## config.mk

```make
export PLATFORM = asap7
export DESIGN_NAME = fetch_unit
export DESIGN_NICKNAME = d
export VERILOG_FILES = /design/src/rtl/fetch_unit.sv
export SDC_FILE = /design/constraint.sdc
export NUM_CORES = 1
export LEC_CHECK = 0
export ABC_AREA = 1
export ABC_CLOCK_PERIOD_IN_PS = 380
export BUFFER_PORTS_ARGS = -buffer_cell BUFx2_ASAP7_75t_R
export CORE_UTILIZATION = 57
export CORNER = BC
export DETAILED_ROUTE_END_ITERATION = 16
export PLACE_DENSITY = 0.9
export RECOVER_POWER = 25
export SYNTH_ARGS = -nofsm -noshare
export SYNTH_HDL_FRONTEND = slang
export SYNTH_SLANG_ARGS = --single-unit
export TNS_END_PERCENT = 30
```

## constraint.sdc

```tcl
# times in ps, capacitances in fF
create_clock -name clk -period 380 [get_ports clk]
set_input_delay 38 -clock clk [delete_from_list [all_inputs] [get_ports clk]]
set_output_delay 38 -clock clk [all_outputs]
set_load 2 [all_outputs]
```

## src/rtl/fetch_unit.sv

```systemverilog
// Instruction fetch stage of the pierogi CPU.
//
// Holds the program counter, issues word reads to instruction memory over a
// req/ready handshake, latches the returned word into the instruction register
// and exposes its decoded fields. The PC advances when control signals that
// the current instruction has finished (ex_done), using jump_sel (M13) and
// take_branch (M2) to choose the next address.
//
// Ports:
//   clk, reset          rising-edge clock, asynchronous active-high reset
//   stall               suppresses the fetch request while high
//   imem_req/addr       read request and word address (addr == pc)
//   imem_ready/rdata    read completion and instruction word
//   ex_done             one-cycle pulse: current instruction finished
//   jump_sel            take absolute jump target when a redirect is taken
//   take_branch         redirect the PC instead of falling through
//   pc, pc_plus1        address of the instruction in ir, and pc+1
//   ir                  instruction register
//   opcode/rd/rs/rt/imm decoded fields of ir
//   instr_valid         ir holds a fetched, not yet completed instruction
//   instr_count         completed-instruction counter (wraps)
module fetch_unit #(
  parameter int unsigned       ADDR_W   = 32,
  parameter logic [ADDR_W-1:0] RESET_PC = '0
) (
  input  logic              clk,
  input  logic              reset,
  input  logic              stall,
  output logic              imem_req,
  output logic [ADDR_W-1:0] imem_addr,
  input  logic              imem_ready,
  input  logic [31:0]       imem_rdata,
  input  logic              ex_done,
  input  logic              jump_sel,
  input  logic              take_branch,
  output logic [ADDR_W-1:0] pc,
  output logic [ADDR_W-1:0] pc_plus1,
  output logic [31:0]       ir,
  output logic [3:0]        opcode,
  output logic [3:0]        rd,
  output logic [3:0]        rs,
  output logic [3:0]        rt,
  output logic [15:0]       imm,
  output logic              instr_valid,
  output logic [31:0]       instr_count
);

  typedef enum logic [1:0] {
    StIdle  = 2'd0,
    StFetch = 2'd1,
    StExec  = 2'd2
  } state_e;

  state_e            state_q, state_d;
  logic [ADDR_W-1:0] pc_q, pc_d;
  logic [31:0]       ir_q, ir_d;
  logic              valid_q, valid_d;
  logic [31:0]       count_q, count_d;

  logic [ADDR_W-1:0] pc_inc;
  logic [ADDR_W-1:0] jump_target;
  logic [ADDR_W-1:0] branch_target;
  logic [ADDR_W-1:0] next_pc;

  // Wide intermediates let the extensions work for any ADDR_W, including
  // widths narrower than the 28-bit jump field.
  logic [ADDR_W+27:0] jump_wide;
  logic [ADDR_W+15:0] imm_wide;

  assign pc_inc        = pc_q + ADDR_W'(1);
  assign jump_wide     = {{ADDR_W{1'b0}}, ir_q[27:0]};
  assign imm_wide      = {{ADDR_W{ir_q[15]}}, ir_q[15:0]};
  assign jump_target   = jump_wide[ADDR_W-1:0];
  assign branch_target = pc_inc + imm_wide[ADDR_W-1:0];

  always_comb begin
    next_pc = pc_inc;
    if (take_branch) begin
      next_pc = jump_sel ? jump_target : branch_target;
    end
  end

  // Request depends only on state and stall, so reset kills it at once.
  assign imem_req = (state_q == StFetch) && !stall;

  always_comb begin
    state_d = state_q;
    pc_d    = pc_q;
    ir_d    = ir_q;
    valid_d = valid_q;
    count_d = count_q;
    unique case (state_q)
      StIdle: begin
        state_d = StFetch;
      end
      StFetch: begin
        // ready is only honoured together with a live request.
        if (imem_req && imem_ready) begin
          ir_d    = imem_rdata;
          valid_d = 1'b1;
          state_d = StExec;
        end
      end
      StExec: begin
        if (ex_done) begin
          pc_d    = next_pc;
          valid_d = 1'b0;
          count_d = count_q + 32'd1;
          state_d = StFetch;
        end
      end
      default: begin
        state_d = StIdle;
      end
    endcase
  end

  always_ff @(posedge clk or posedge reset) begin
    if (reset) begin
      state_q <= StIdle;
      pc_q    <= RESET_PC;
      ir_q    <= 32'd0;
      valid_q <= 1'b0;
      count_q <= 32'd0;
    end else begin
      state_q <= state_d;
      pc_q    <= pc_d;
      ir_q    <= ir_d;
      valid_q <= valid_d;
      count_q <= count_d;
    end
  end

  assign imem_addr   = pc_q;
  assign pc          = pc_q;
  assign pc_plus1    = pc_inc;
  assign ir          = ir_q;
  assign opcode      = ir_q[31:28];
  assign rd          = ir_q[27:24];
  assign rs          = ir_q[23:20];
  assign rt          = ir_q[19:16];
  assign imm         = ir_q[15:0];
  assign instr_valid = valid_q;
  assign instr_count = count_q;

endmodule

```

# --- Word-level counts from Yosys, hierarchy flattened ---
# Cells that the tools add are included.
totals:
  register_bits: 99
  inputBits: 39
  out_inout_bits: 194
  word_cells: 29
op_classes:
  add_sub_neg: 3
  n_eq_ne: 4
  muxes: 8
  reduce_logical: 9
op_table:
  columns: ["operator", "count"]
  rows:
  - ["$add A32 B1 Y32 const B", 2]
  - ["$mux W32", 2]
  - ["$add A32 B32 Y32", 1]
  - ["$pmux W2 S3", 1]
  - ["$reduce_and A2 Y1", 3]
  - ["$mux W2", 2]
  - ["$reduce_and A3 Y1", 1]
  - ["$eq A2 B1 Y1 const B", 1]
  - ["$eq A2 B2 Y1 const B", 1]
  - ["$logic_and A1 B1 Y1", 2]
  - ["$logic_not A2 Y1", 1]
  - ["$mux W1", 2]
  - ["$ne A2 B1 Y1 const B", 1]
  - ["$ne A2 B2 Y1 const B", 1]
  - ["$pmux W1 S2", 1]
  - ["$reduce_bool A2 Y1", 1]
  - ["$logic_not A1 Y1", 1]

# --- Longest topological paths before layout ---
# Gate-level depths: netlist of run 1.
depth:
  word_depth: 5
  depth_mapped: 20
  ltp_nobuf: 19

# --- Worst setup path before layout of run 1 ---
# Ideal clock, no wire load.
synth_timing:
  path_kind: "reg2reg"
  start: "register pc_q[0] (netlist: imem_addr[0])"
  end: "register pc_q[27] (netlist: imem_addr[27])"
  setup_ps: 15.1
  arrival_time_ps: 332.3
  t_required_ps: 364.9
  setup_slack_ps: 32.6
  path_stages_with_launch: 17
  n_path_buf: 0
  period_less_slack_ps: 347.4
  cell_sequence: "DFFASRHQNx1 > NOR2x2 > NAND2x2 > NOR2x2 > NAND2x2 > NOR2x2 > XOR2x2 > XOR2x2 > NOR2x2 > INVx2 > NOR2x1 > AND2x4 > NAND3x1 > NAND2x1 > NOR2x1 > OAI21x1 > AOI21x1"
synth_between:
  elab_chain_cells: 4
synth_lines:
  columns: ["item", "line_no", "text"]
  rows:
  - ["from (decl)", "55", "logic [ADDR_W-1:0] pc_q, pc_d;"]
  - ["from (signal assigned)", "127", "pc_q <= pc_d;"]
  - ["$add A32 B1 Y32", "70", "assign pc_inc = pc_q + ADDR_W'(1);"]
  - ["net pc_plus1[26]", "37", "output logic [ADDR_W-1:0] pc_plus1,"]
  - ["$add A32 B32 Y32", "74", "assign branch_target = pc_inc + imm_wide[ADDR_W-1:0];"]
  - ["$mux W32", "79", "next_pc = jump_sel ? jump_target : branch_target;"]
  - ["$mux W32", "78", "if (take_branch) begin"]
# The timed path passes the listed nets, and every way through them passes these cells.
# A chain may end at the register's enable or synchronous reset.

# --- Final worst setup path of run 1 ---
layout_timing:
  start: "register pc_q[5] (netlist: imem_addr[5])"
  end: "register pc_q[28] (netlist: imem_addr[28])"
layout_between:
  elab_chain_cells: 4
layout_lines:
  columns: ["item", "line_no"]
  rows:
  - ["$add A32 B1 Y32 (*)", "70"]
  - ["$add A32 B32 Y32", "74"]
  - ["$mux W32", "79"]
  - ["$mux W32 (*)", "78"]
# Every way passes the cells marked *; elsewhere a longest branch is shown, timed or not.

==> results_dict.tcl, run 1 <==
set metrics [dict create \
    cts_max_level 3 \
    synth_xor_area_share_pct 7.40 \
    ios 233 \
    root_buffer "BUFx4" \
    firstDrtPassIters 4 \
    crit_required_ps 421 \
    synthCells 1138 \
    grtUsageTotal_pct 13.3 \
    multiInputGateArea_um2 81.1 \
    via_per_inst 7.21 \
    crit_path_max_fanout 5 \
    cap_violations 0 \
    chipHeight_um 17.4 \
    first_iter_violations 303 \
    slew_viol_final 0 \
    cp-start-kind "flip-flop" \
    place_area_um2 153 \
    grt_max_degree 53 \
    synth_comb_area_leader "simple AND/OR/NAND/NOR gates" \
    power_frac_seq_pct 18.6 \
    yosys.area.top_type "DFFASRHQNx1" \
    min_period_ps 359 \
    ys_async_sr_fraction_pct 100 \
    cp-end-kind "flip-flop" \
    vias 10905 \
    start_util_pct 58.2 \
    grt_pass1_wl_um 5120 \
    combPwrFrac_pct 74.0 \
    fillCellCount 1087 \
    cts_setup_buffers 0 \
    core_um2 231 \
    dieWidth_um 17.4 \
    gp_congestion 0.623 \
    total_power_mw 3.34 \
    synth_compound_area_share_pct 23.7 \
    hold_path.class "input pin to flip-flop" \
    switching_share_pct 54.7 \
    p_clk_share_pct 7.4 \
    max_freq_mhz 2790 \
    clk_pin_slew_ps 27 \
    status "finished, final reports clean" \
    syn_area_um2 135 \
    final_common_cell "BUFx2" \
    synth_cell_types 40 \
    seq_area_um2 37.5 \
    worst_ir_drop_vdd_mv 5.96 \
    power_density_nw_per_um2 21500 \
    ys_top_cells_by_area "DFFASRHQNx1 (28%), NAND2x1 (9.1%), NOR2x1 (8.1%)" \
    final_cell_area_um2 155 \
    cts_made_buffers 9 \
    wl_um 3330 \
    clock-sinks 99 \
    slowest_delay_ps 61 \
    crit_arrival_ps 399 \
    nets 1435 \
    avgRoutedWirePerCell_um 2.20 \
    finalClockSkew_ps 5.71 \
    synth_top_area_share_pct 27.9 \
    diodes 0 \
    cts_resized 0 \
    synth_adder_area_share_pct 0.347 \
    die_area_um2 301 \
    synth_warnings 1 \
    worstMarginPinSlew_ps 302 \
    crit_buf_inv 1 \
    cpLargestDelayFamily "simple AND/OR/NAND/NOR gates" \
    drtAntennaViolNets 0 \
    crit_chain "NOR2x1 -> NAND3x1 -> NOR2x2 -> NAND2x1 -> NAND2x1 -> AOI21x1 -> NOR2x1 -> INVx2 -> NOR2x1 -> NAND2x1 -> NOR2x1 -> NAND2x1 -> AOI21x1 -> NOR3x1 -> OAI21x1 -> AOI21x1" \
    final.setup.worst_slack_ps 21.3 \
    ys.flop_type "DFFASRHQNx1" \
    setup_tns_ps 0 \
    slowest_stage "DFFASRHQNx1" \
    hold_viol_final 0 \
    switchingPower_mw 1.83 \
    final_cell_mix "BUFx2 (233), INVx1 (188), NAND2x1 (140)" \
    ys_ff_latch 99 \
    grt_pass1_vias 9976 \
    rows 56 \
    drive_above_1_share_pct 30.9 \
    leakagePower_nw 82.1 \
    slew_headroom_pct 5.49 \
    ys_seq_area_share_pct 27.9 \
    clock_latency_ps 53 \
    ctsLongestPathBuffers 2 \
    internal-power_mw 1.51 \
    yosys.area_share.simple_pct 28.8 \
    grt_remaining_overflow 0 \
    rsz0062_at_grt "no" \
    area_growth_pct 15.3 \
    io_buffers 232 \
    setup_viol 0 \
    critPathKind "flip-flop to flip-flop" \
    period_share_pct 94.4 \
    syn_area_per_cell_um2 0.118 \
    hpwlAfterDp_um 2710 \
    drc 0 \
    cts_tree "built" \
    place_ws_ps 31.4 \
    postCtsHoldBufs 0 \
    whs_ps 2.69 \
]
Yosys cell counts, types with 23 or more instances:
master	count
INVx1	188
NAND2x1	140
NOR2x1	125
DFFASRHQNx1	99
BUFx2	88
AOI21x1	79
OAI21x1	70
XOR2x2	59
AO21x1	55
AND3x1	52
OA21x2	37
AND2x2	26
NAND3x1	23
metrics by stage:
step | instances | util (%)
after global routing | 1512 | 67.1
after CTS | 1512 | 67.2
after detailed placement | 1496 | 66.1
after floorplan | 1236 | -
final | 1512 | 67.1
after global placement | 1496 | 66.1
layout make-up:
| cell class | count | area share [%] |
|---|---|---|
| multi-input combinational | 748 | 52.3 |
| sequential | 99 | 24.2 |
| tie | 99 | 2.79 |
| timing repair buffer | 242 | 11.5 |
| clock inverter | 7 | 0.959 |
| inverter | 196 | 5.60 |
| clock buffer | 9 | 0.592 |
| tap | 112 | 2.11 |
power groups by stage:
stage	Combinational (mW)	Clock (mW)	Sequential [mW]
finish	2.47	0.249	0.620
global route	2.56	0.260	0.627
CTS	2.46	0.249	0.617
detailed placement	2.46	0	0.627
global placement	2.43	0	0.623
floorplan	2.04	0	0.609
routing by layer:
layer | track usage [%] | vias to the layer above | routed length, um | part of all wire (%)
M1 | - | 3973 | - | -
M2 | 29.0 | 5708 | 981 | 29
M3 | 27.4 | 1027 | 1640 | 49
M4 | 5.47 | 197 | 578 | 17
M5 | 2.97 | 0 | 128 | 3.8
M6 | 0 | 0 | 0 | 0
M7 | 0 | - | 0 | 0
sequential cells by signal, summed over array words and instances, names as in the netlist:
| signal | count |
|---|---|
| state_q | 2 |
| instr_valid | 1 |
| ir | 32 |
| instr_count | 32 |
| imem_addr | 32 |
cells by family after synthesis:
family | Yosys count
adder cells (fa/ha/maj) | 3
AO/OA/AOI/OAI | 280
buffers and inverters | 290
flip-flops | 99
other | 1
AND/OR/NAND/NOR | 403
XOR/XNOR | 62
worst reg2reg max path: stages, from the launching register on:
cell,delay (ps)
DFFASRHQNx1,61
NOR2x1,23
NAND3x1,35
NOR2x2,24
NAND2x1,22
NAND2x1,14
AOI21x1,14
NOR2x1,17
INVx2,12
NOR2x1,18
NAND2x1,23
NOR2x1,17
NAND2x1,18
AOI21x1,13
NOR3x1,12
OAI21x1,10
AOI21x1,12
worst paths after layout:
kind                                       from         endpoint  slack (ps)  cells past startpoint
worst max-delay path               imem_addr[5]    imem_addr[28]          21                     16
worst min-delay path              imem_rdata[1]            ir[1]           3                      3
worst max register to register     imem_addr[5]    imem_addr[28]          21                     16
worst min register to register  instr_count[19]  instr_count[19]          41                      1
max in group asynchronous                 reset    imem_addr[26]         173                      3
min in group asynchronous                 reset            ir[3]          52                      2
Note: power is estimated with default switching activity, not from simulation.
==> inputs of run 2 (changes only) <==
--- a/config.mk
+++ b/config.mk
@@ -5,13 +5,12 @@
 export SDC_FILE = /design/constraint.sdc
 export NUM_CORES = 1
 export LEC_CHECK = 0
-export ABC_AREA = 1
 export ABC_CLOCK_PERIOD_IN_PS = 380
 export BUFFER_PORTS_ARGS = -buffer_cell BUFx2_ASAP7_75t_R
-export CORE_UTILIZATION = 57
+export CORE_UTILIZATION = 56
 export CORNER = BC
 export DETAILED_ROUTE_END_ITERATION = 16
-export PLACE_DENSITY = 0.9
+export PLACE_DENSITY = 0.89
 export RECOVER_POWER = 25
 export SYNTH_ARGS = -nofsm -noshare
 export SYNTH_HDL_FRONTEND = slang
==> run 2 against run 1 <==
Compared with the run above:
- worst hold slack better by 7.0 ps
- first-iteration DRC count down 3.3%
- non-clock buffer count up 76
- global-route usage up 0.65 points
- sequential power up 5.2%
- clock power about the same
- power up 1.2%
- synthesized area down 2.4%
- critical path type unchanged
==> results_dict.tcl, run 2 <==
set metrics [dict create \
    status "finished, final reports clean" \
    ys_ff_latch 99 \
    cts_max_level 3 \
    gp_congestion 0.632 \
    clock_latency_ps 52 \
    syn_area_um2 131 \
    post-route-util_pct 67.5 \
    ys_top_cells_by_area "DFFASRHQNx1 (29%), XNOR2x2 (8.7%), OA21x2 (7.2%)" \
    hold_path.class "input pin to flip-flop" \
    clock-sinks 99 \
    total_power_mw 3.38 \
    final_cell_mix "BUFx2 (267), INVx1 (131), DFFASRHQNx1 (99), TIEHIx1 (99), OA21x2 (93)" \
    chipHeight_um 17.3 \
    synth_common_cells "INVx1 (132), BUFx2 (126), DFFASRHQNx1 (99), OA21x2 (93), AO21x1 (74)" \
    avgRoutedWirePerCell_um 2.40 \
    core_um2 231 \
    worstMarginPinSlew_ps 312 \
    first_iter_violations 293 \
    crit_buf_inv 3 \
    syn_area_per_cell_um2 0.124 \
    min-delay-start "imem_rdata[3]" \
    cp-end-kind "flip-flop" \
    setup_viol 0 \
    rows 56 \
    root_buffer "BUFx4" \
    worst_ir_drop_vdd_mv 7.68 \
    cts_tree "built" \
    whs_ps 9.73 \
    crit_required_ps 428 \
    area_growth_pct 18.8 \
    grt_pass1_vias 10422 \
    dp_cells 1426 \
    rsz0062_at_grt "no" \
    dieWidth_um 17.3 \
    synth_cell_types 41 \
    clk_pin_slew_ps 25 \
    final.setup.worst_slack_ps 5.84 \
    cts_made_buffers 9 \
    power_density_nw_per_um2 21700 \
    max_freq_mhz 2670 \
    cpLargestDelayFamily "simple AND/OR/NAND/NOR gates" \
    place_ws_ps 11.1 \
    drtAntennaViolNets 0 \
    ys.flop_type "DFFASRHQNx1" \
    finalClockSkew_ps 4.51 \
    grtUsageTotal_pct 13.9 \
    period_share_pct 98.5 \
    slew_headroom_pct 2.58 \
    ys_seq_area_share_pct 28.6 \
    wl_um 3550 \
    final_cell_area_um2 156 \
    grt_remaining_overflow 0 \
    final_cells 1476 \
    leakagePower_nw 89.4 \
    hpwlAfterDp_um 2680 \
    startpoint "imem_addr[4]" \
    min_period_ps 374 \
    yosys.area.top_type "DFFASRHQNx1" \
    grt_max_degree 81 \
    firstDrtPassIters 4 \
    start_util_pct 56.8 \
    vias 11600 \
    ys_async_sr_fraction_pct 100 \
    nets 1399 \
    diodes 0 \
    die_area_um2 300 \
    grt_pass1_wl_um 5440 \
    critPathKind "flip-flop to flip-flop" \
    place_area_um2 151 \
    ctsLongestPathBuffers 2 \
    slowest_stage "DFFASRHQNx1" \
    drive_above_1_share_pct 46.4 \
    cp-start-kind "flip-flop" \
    slowest_delay_ps 45 \
    io_buffers 232 \
    via_per_inst 7.86 \
    cap_violations 0 \
    setup_tns_ps 0 \
    crit_chain "OR5x1 -> BUFx6f -> NOR3x1 -> BUFx6f -> BUFx3 -> NAND2x1 -> AND3x1 -> OR4x1 -> AO32x1 -> OR5x1 -> NAND2x1 -> OAI21x1 -> AND4x1 -> OR3x1" \
    crit_arrival_ps 422 \
    hold_viol_final 0 \
    yosysMostFrequentCell "INVx1" \
    synth_warnings 1 \
    synthCells 1059 \
    rr_startpoint "imem_addr[4]" \
    synth_top_area_share_pct 28.6 \
    ios 233 \
    drc 0 \
    final_common_cell "BUFx2" \
    crit_path_max_fanout 14 \
    slew_viol_final 0 \
]
==> run 2: changes by cell type in the layout (fill, tap and decap cells not counted), moves of 33 or more <==
cell     change
NOR2x1      -92
OR3x1       +54
NAND2x1     -96
XOR2x2      -50
AOI21x1     -59
XNOR2x2     +69
BUFx3       +40
OA21x2      +56
BUFx2       +34
OR4x1       +33
INVx1       -57
OAI21x1     -53
==> run 2: path summary, 6_finish.rpt <==
kind,end,slack [ps],cells past startpoint
worst max-delay path,imem_addr[31],6,14
worst min register to register,instr_valid,40,1
max in group asynchronous,imem_addr[6],169,4
worst max register to register,imem_addr[31],6,14
min in group asynchronous,instr_count[15],23,3
worst min-delay path,ir[3],10,3
==> run 2: worst reg2reg max path: stages, from the launching register on <==
cell	delay [ps]
DFFASRHQNx1	45
OR5x1	42
BUFx6f	21
NOR3x1	12
BUFx6f	19
BUFx3	24
NAND2x1	10
AND3x1	22
OR4x1	35
AO32x1	34
OR5x1	40
NAND2x1	18
OAI21x1	13
AND4x1	16
OR3x1	21
==> run 2: cell families (layout without fill, tap and decap cells) <==
logic type / after synthesis / after routing / synth area share, %
AOI/OAI and AO/OA: 303 / 303 / 27.2
xor gates and xnor gates: 81 / 81 / 9.91
adders and majority gates: 2 / 2 / 0.255
buffers and inverters: 259 / 466 / 11.5
DFF: 99 / 99 / 28.6
other: 1 / 99 / 0.0333
and+or+nand+nor: 314 / 314 / 22.5
==> run 2: final cells by class <==
class                           count  area [um^2]
Multi-Input combinational cell    700         78.7
Fill cell                        1122         75.1
Sequential cell                    99         37.5
Timing Repair Buffer              318         24.1
Inverter                          132         5.79
Tie cell                           99         4.33
Tap cell                          112         3.27
Clock buffer                       11         1.33
Clock inverter                      5        0.948
==> run 2: report_power, final <==
part,total (mW),internal [mW],switching (mW)
Combinational,2.48,1.23,1.25
Sequential,0.652,0.525,0.127
Clock,0.252,0.0985,0.153
Total,3.38,1.85,1.53
==> run 2: per-layer routing <==
layer | part of all wire, % | wire length [um] | track usage (%) | vias to the layer above
M1 | - | - | - | 4116
M2 | 31 | 1090 | 30.3 | 6122
M3 | 50 | 1760 | 29.2 | 1207
M4 | 17 | 602 | 5.76 | 155
M5 | 2.8 | 100 | 2.47 | 0
M6 | 0 | 0 | 0 | 0
M7 | 0 | 0 | 0 | -
==> run 2: what timing repair did <==
action | in CTS | in global routing
setup buffers | 0 | 0
resized for setup | 0 | 5
endpoints found under the hold margin | 52 | 0
endpoints found under the setup margin | 0 | 7
hold buffers | 34 | 0
==> inputs of run 3 (changes only) <==
--- a/config.mk
+++ b/config.mk
@@ -7,11 +7,11 @@
 export LEC_CHECK = 0
 export ABC_CLOCK_PERIOD_IN_PS = 380
 export BUFFER_PORTS_ARGS = -buffer_cell BUFx2_ASAP7_75t_R
-export CORE_UTILIZATION = 56
+export CORE_UTILIZATION = 44
 export CORNER = BC
 export DETAILED_ROUTE_END_ITERATION = 16
-export PLACE_DENSITY = 0.89
-export RECOVER_POWER = 25
+export GPL_TIMING_DRIVEN = 1
+export PLACE_DENSITY = 0.74
 export SYNTH_ARGS = -nofsm -noshare
 export SYNTH_HDL_FRONTEND = slang
 export SYNTH_SLANG_ARGS = --single-unit
==> run 3 against run 2 <==
Compared with the run above:
- global-route usage decreased by 2.6 points
- sequential power about the same
- combinational power about the same
- routed wire length about the same
- clock power decreased by 3%
- critical endpoint is now imem_addr[30]
- highest routed layer unchanged
==> results_dict.tcl, run 3 (synthesized netlist as in run 2, its figures left out) <==
set metrics [dict create \
    slowest_delay_ps 57 \
    setup_viol 0 \
    cp-end-kind "flip-flop" \
    dieWidth_um 19.3 \
    cp-start-kind "flip-flop" \
    clk_pin_slew_ps 28 \
    power_density_nw_per_um2 21400 \
    grt_pass1_vias 10159 \
    slowest_stage "DFFASRHQNx1" \
    drt-m2-wl_um 1240 \
    cts_made_buffers 9 \
    dr_wl_m3_um 1690 \
    gp_congestion 0.612 \
    critPathKind "flip-flop to flip-flop" \
    max_freq_mhz 2680 \
    root_buffer "BUFx4" \
    cap_violations 0 \
    hold_viol_final 0 \
    start_util_pct 44.8 \
    cts_tree "built" \
    leakagePower_nw 89.6 \
    grt_remaining_overflow 0 \
    crit_top_cell "OR4x1" \
    die_area_um2 371 \
    io_buffers 232 \
    via_per_inst 7.55 \
    grt_max_degree 54 \
    finalClockSkew_ps 6.37 \
    hpwlAfterDp_um 2780 \
    grt_pass1_wl_um 5360 \
    crit_required_ps 418 \
    crit_buf_inv 1 \
    firstDrtPassIters 4 \
    slew_headroom_pct 40.0 \
    period_share_pct 98.2 \
    drtAntennaViolNets 0 \
    fillCellCount 1569 \
    drc 0 \
    worst_ir_drop_vdd_mv 5.70 \
    status "finished, final reports clean" \
    grtUsageTotal_pct 11.3 \
    final_common_cell "BUFx2" \
    rows 63 \
    hold_path.class "input pin to flip-flop" \
    crit_chain "OR4x1 -> OR3x1 -> OR4x1 -> OA21x2 -> OR2x2 -> INVx1 -> AND5x1 -> NAND2x1 -> OR4x1 -> NAND3x1 -> AO21x1 -> OR2x2" \
    diodes 0 \
    chipHeight_um 19.3 \
    core_um2 293 \
    crit_path_max_fanout 6 \
    crit_arrival_ps 412 \
    area_growth_pct 19.5 \
    ctsLongestPathBuffers 2 \
    setup_tns_ps 0 \
    rsz0062_at_grt "no" \
    wl_m4_um 519 \
    routed.top_layer "M5" \
    first_iter_violations 345 \
    slew_viol_final 0 \
    clock-sinks 99 \
    worstMarginPinSlew_ps 192 \
    vias 11241 \
    post-route-util_pct 53.5 \
    nets 1398 \
    wl_um 3550 \
    ios 233 \
    avgRoutedWirePerCell_um 2.38 \
    cts_max_level 3 \
    final_cell_mix "BUFx2 (265), INVx1 (131), DFFASRHQNx1 (99), TIEHIx1 (99), OA21x2 (93)" \
    cpLargestDelayFamily "simple AND/OR/NAND/NOR gates" \
    drive_above_1_share_pct 46.7 \
    min_period_ps 373 \
    clock_latency_ps 54 \
]
[run 3: routing by layer]
layer | vias up | global-route usage (%)
M3 | 914 | 22.9
M2 | 6090 | 25.9
M5 | 0 | 1.92
M4 | 124 | 4.51
M6 | 0 | 0
M1 | 4113 | -
M7 | - | 0
[run 3: where the power goes]
part / switching, mW / internal [mW] / leakage, nW
combinational: 1.24 / 1.23 / 76.2
clock: 0.155 / 0.0888 / 1.41
sequential: 0.126 / 0.524 / 12.0
[run 3: final timing paths]
kind	start	to	slack, ps	depth (start not counted)
worst max register to register	imem_addr[17]	imem_addr[30]	7	12
worst min register to register	instr_valid	instr_valid	39	1
worst min-delay path	imem_rdata[21]	ir[21]	8	3
min in group asynchronous	reset	ir[11]	16	2
worst max-delay path	imem_addr[17]	imem_addr[30]	7	12
max in group asynchronous	reset	imem_addr[6]	264	3
[run 3: final cells by class]
cell class	instances	area, um^2	share of cell area, %
inverters	132	5.79	3.69
multi-input cells	700	78.9	50.3
repair buffers	317	24.2	15.4
clock buffers	10	1.15	0.734
clock inverters	6	1.25	0.799
flip-flops and latches	99	37.5	23.9
tie cells	99	4.33	2.76
well taps	126	3.67	2.34
[run 3: stage by stage]
stage | setup WS (ps) | instance area [um^2] | instances | total power, mW | hold slack (ps)
after floorplan | -9.37 | 136 | 1157 | 2.64 | 37.1
after global placement | 11.1 | 151 | 1437 | 3.08 | 38.3
after detailed placement | 8.42 | 151 | 1437 | 3.10 | 38.7
after CTS | 5.00 | 156 | 1486 | 3.35 | 7.16
after global routing | 0.527 | 157 | 1489 | 3.47 | 5.80
final | 6.78 | 157 | 1489 | 3.36 | 7.54
[run 3: what timing repair did]
action / 4_1_cts / 5_1_grt
resized for setup: 0 / 8
setup endpoints to repair: 0 / 11
hold endpoints to repair: 33 / 0
hold buffers: 33 / 0
setup buffers: 0 / 3
[run 3: worst min-delay path: stages]
cell	delay, ps
BUFx2	10
BUFx2	12
OA21x2	15
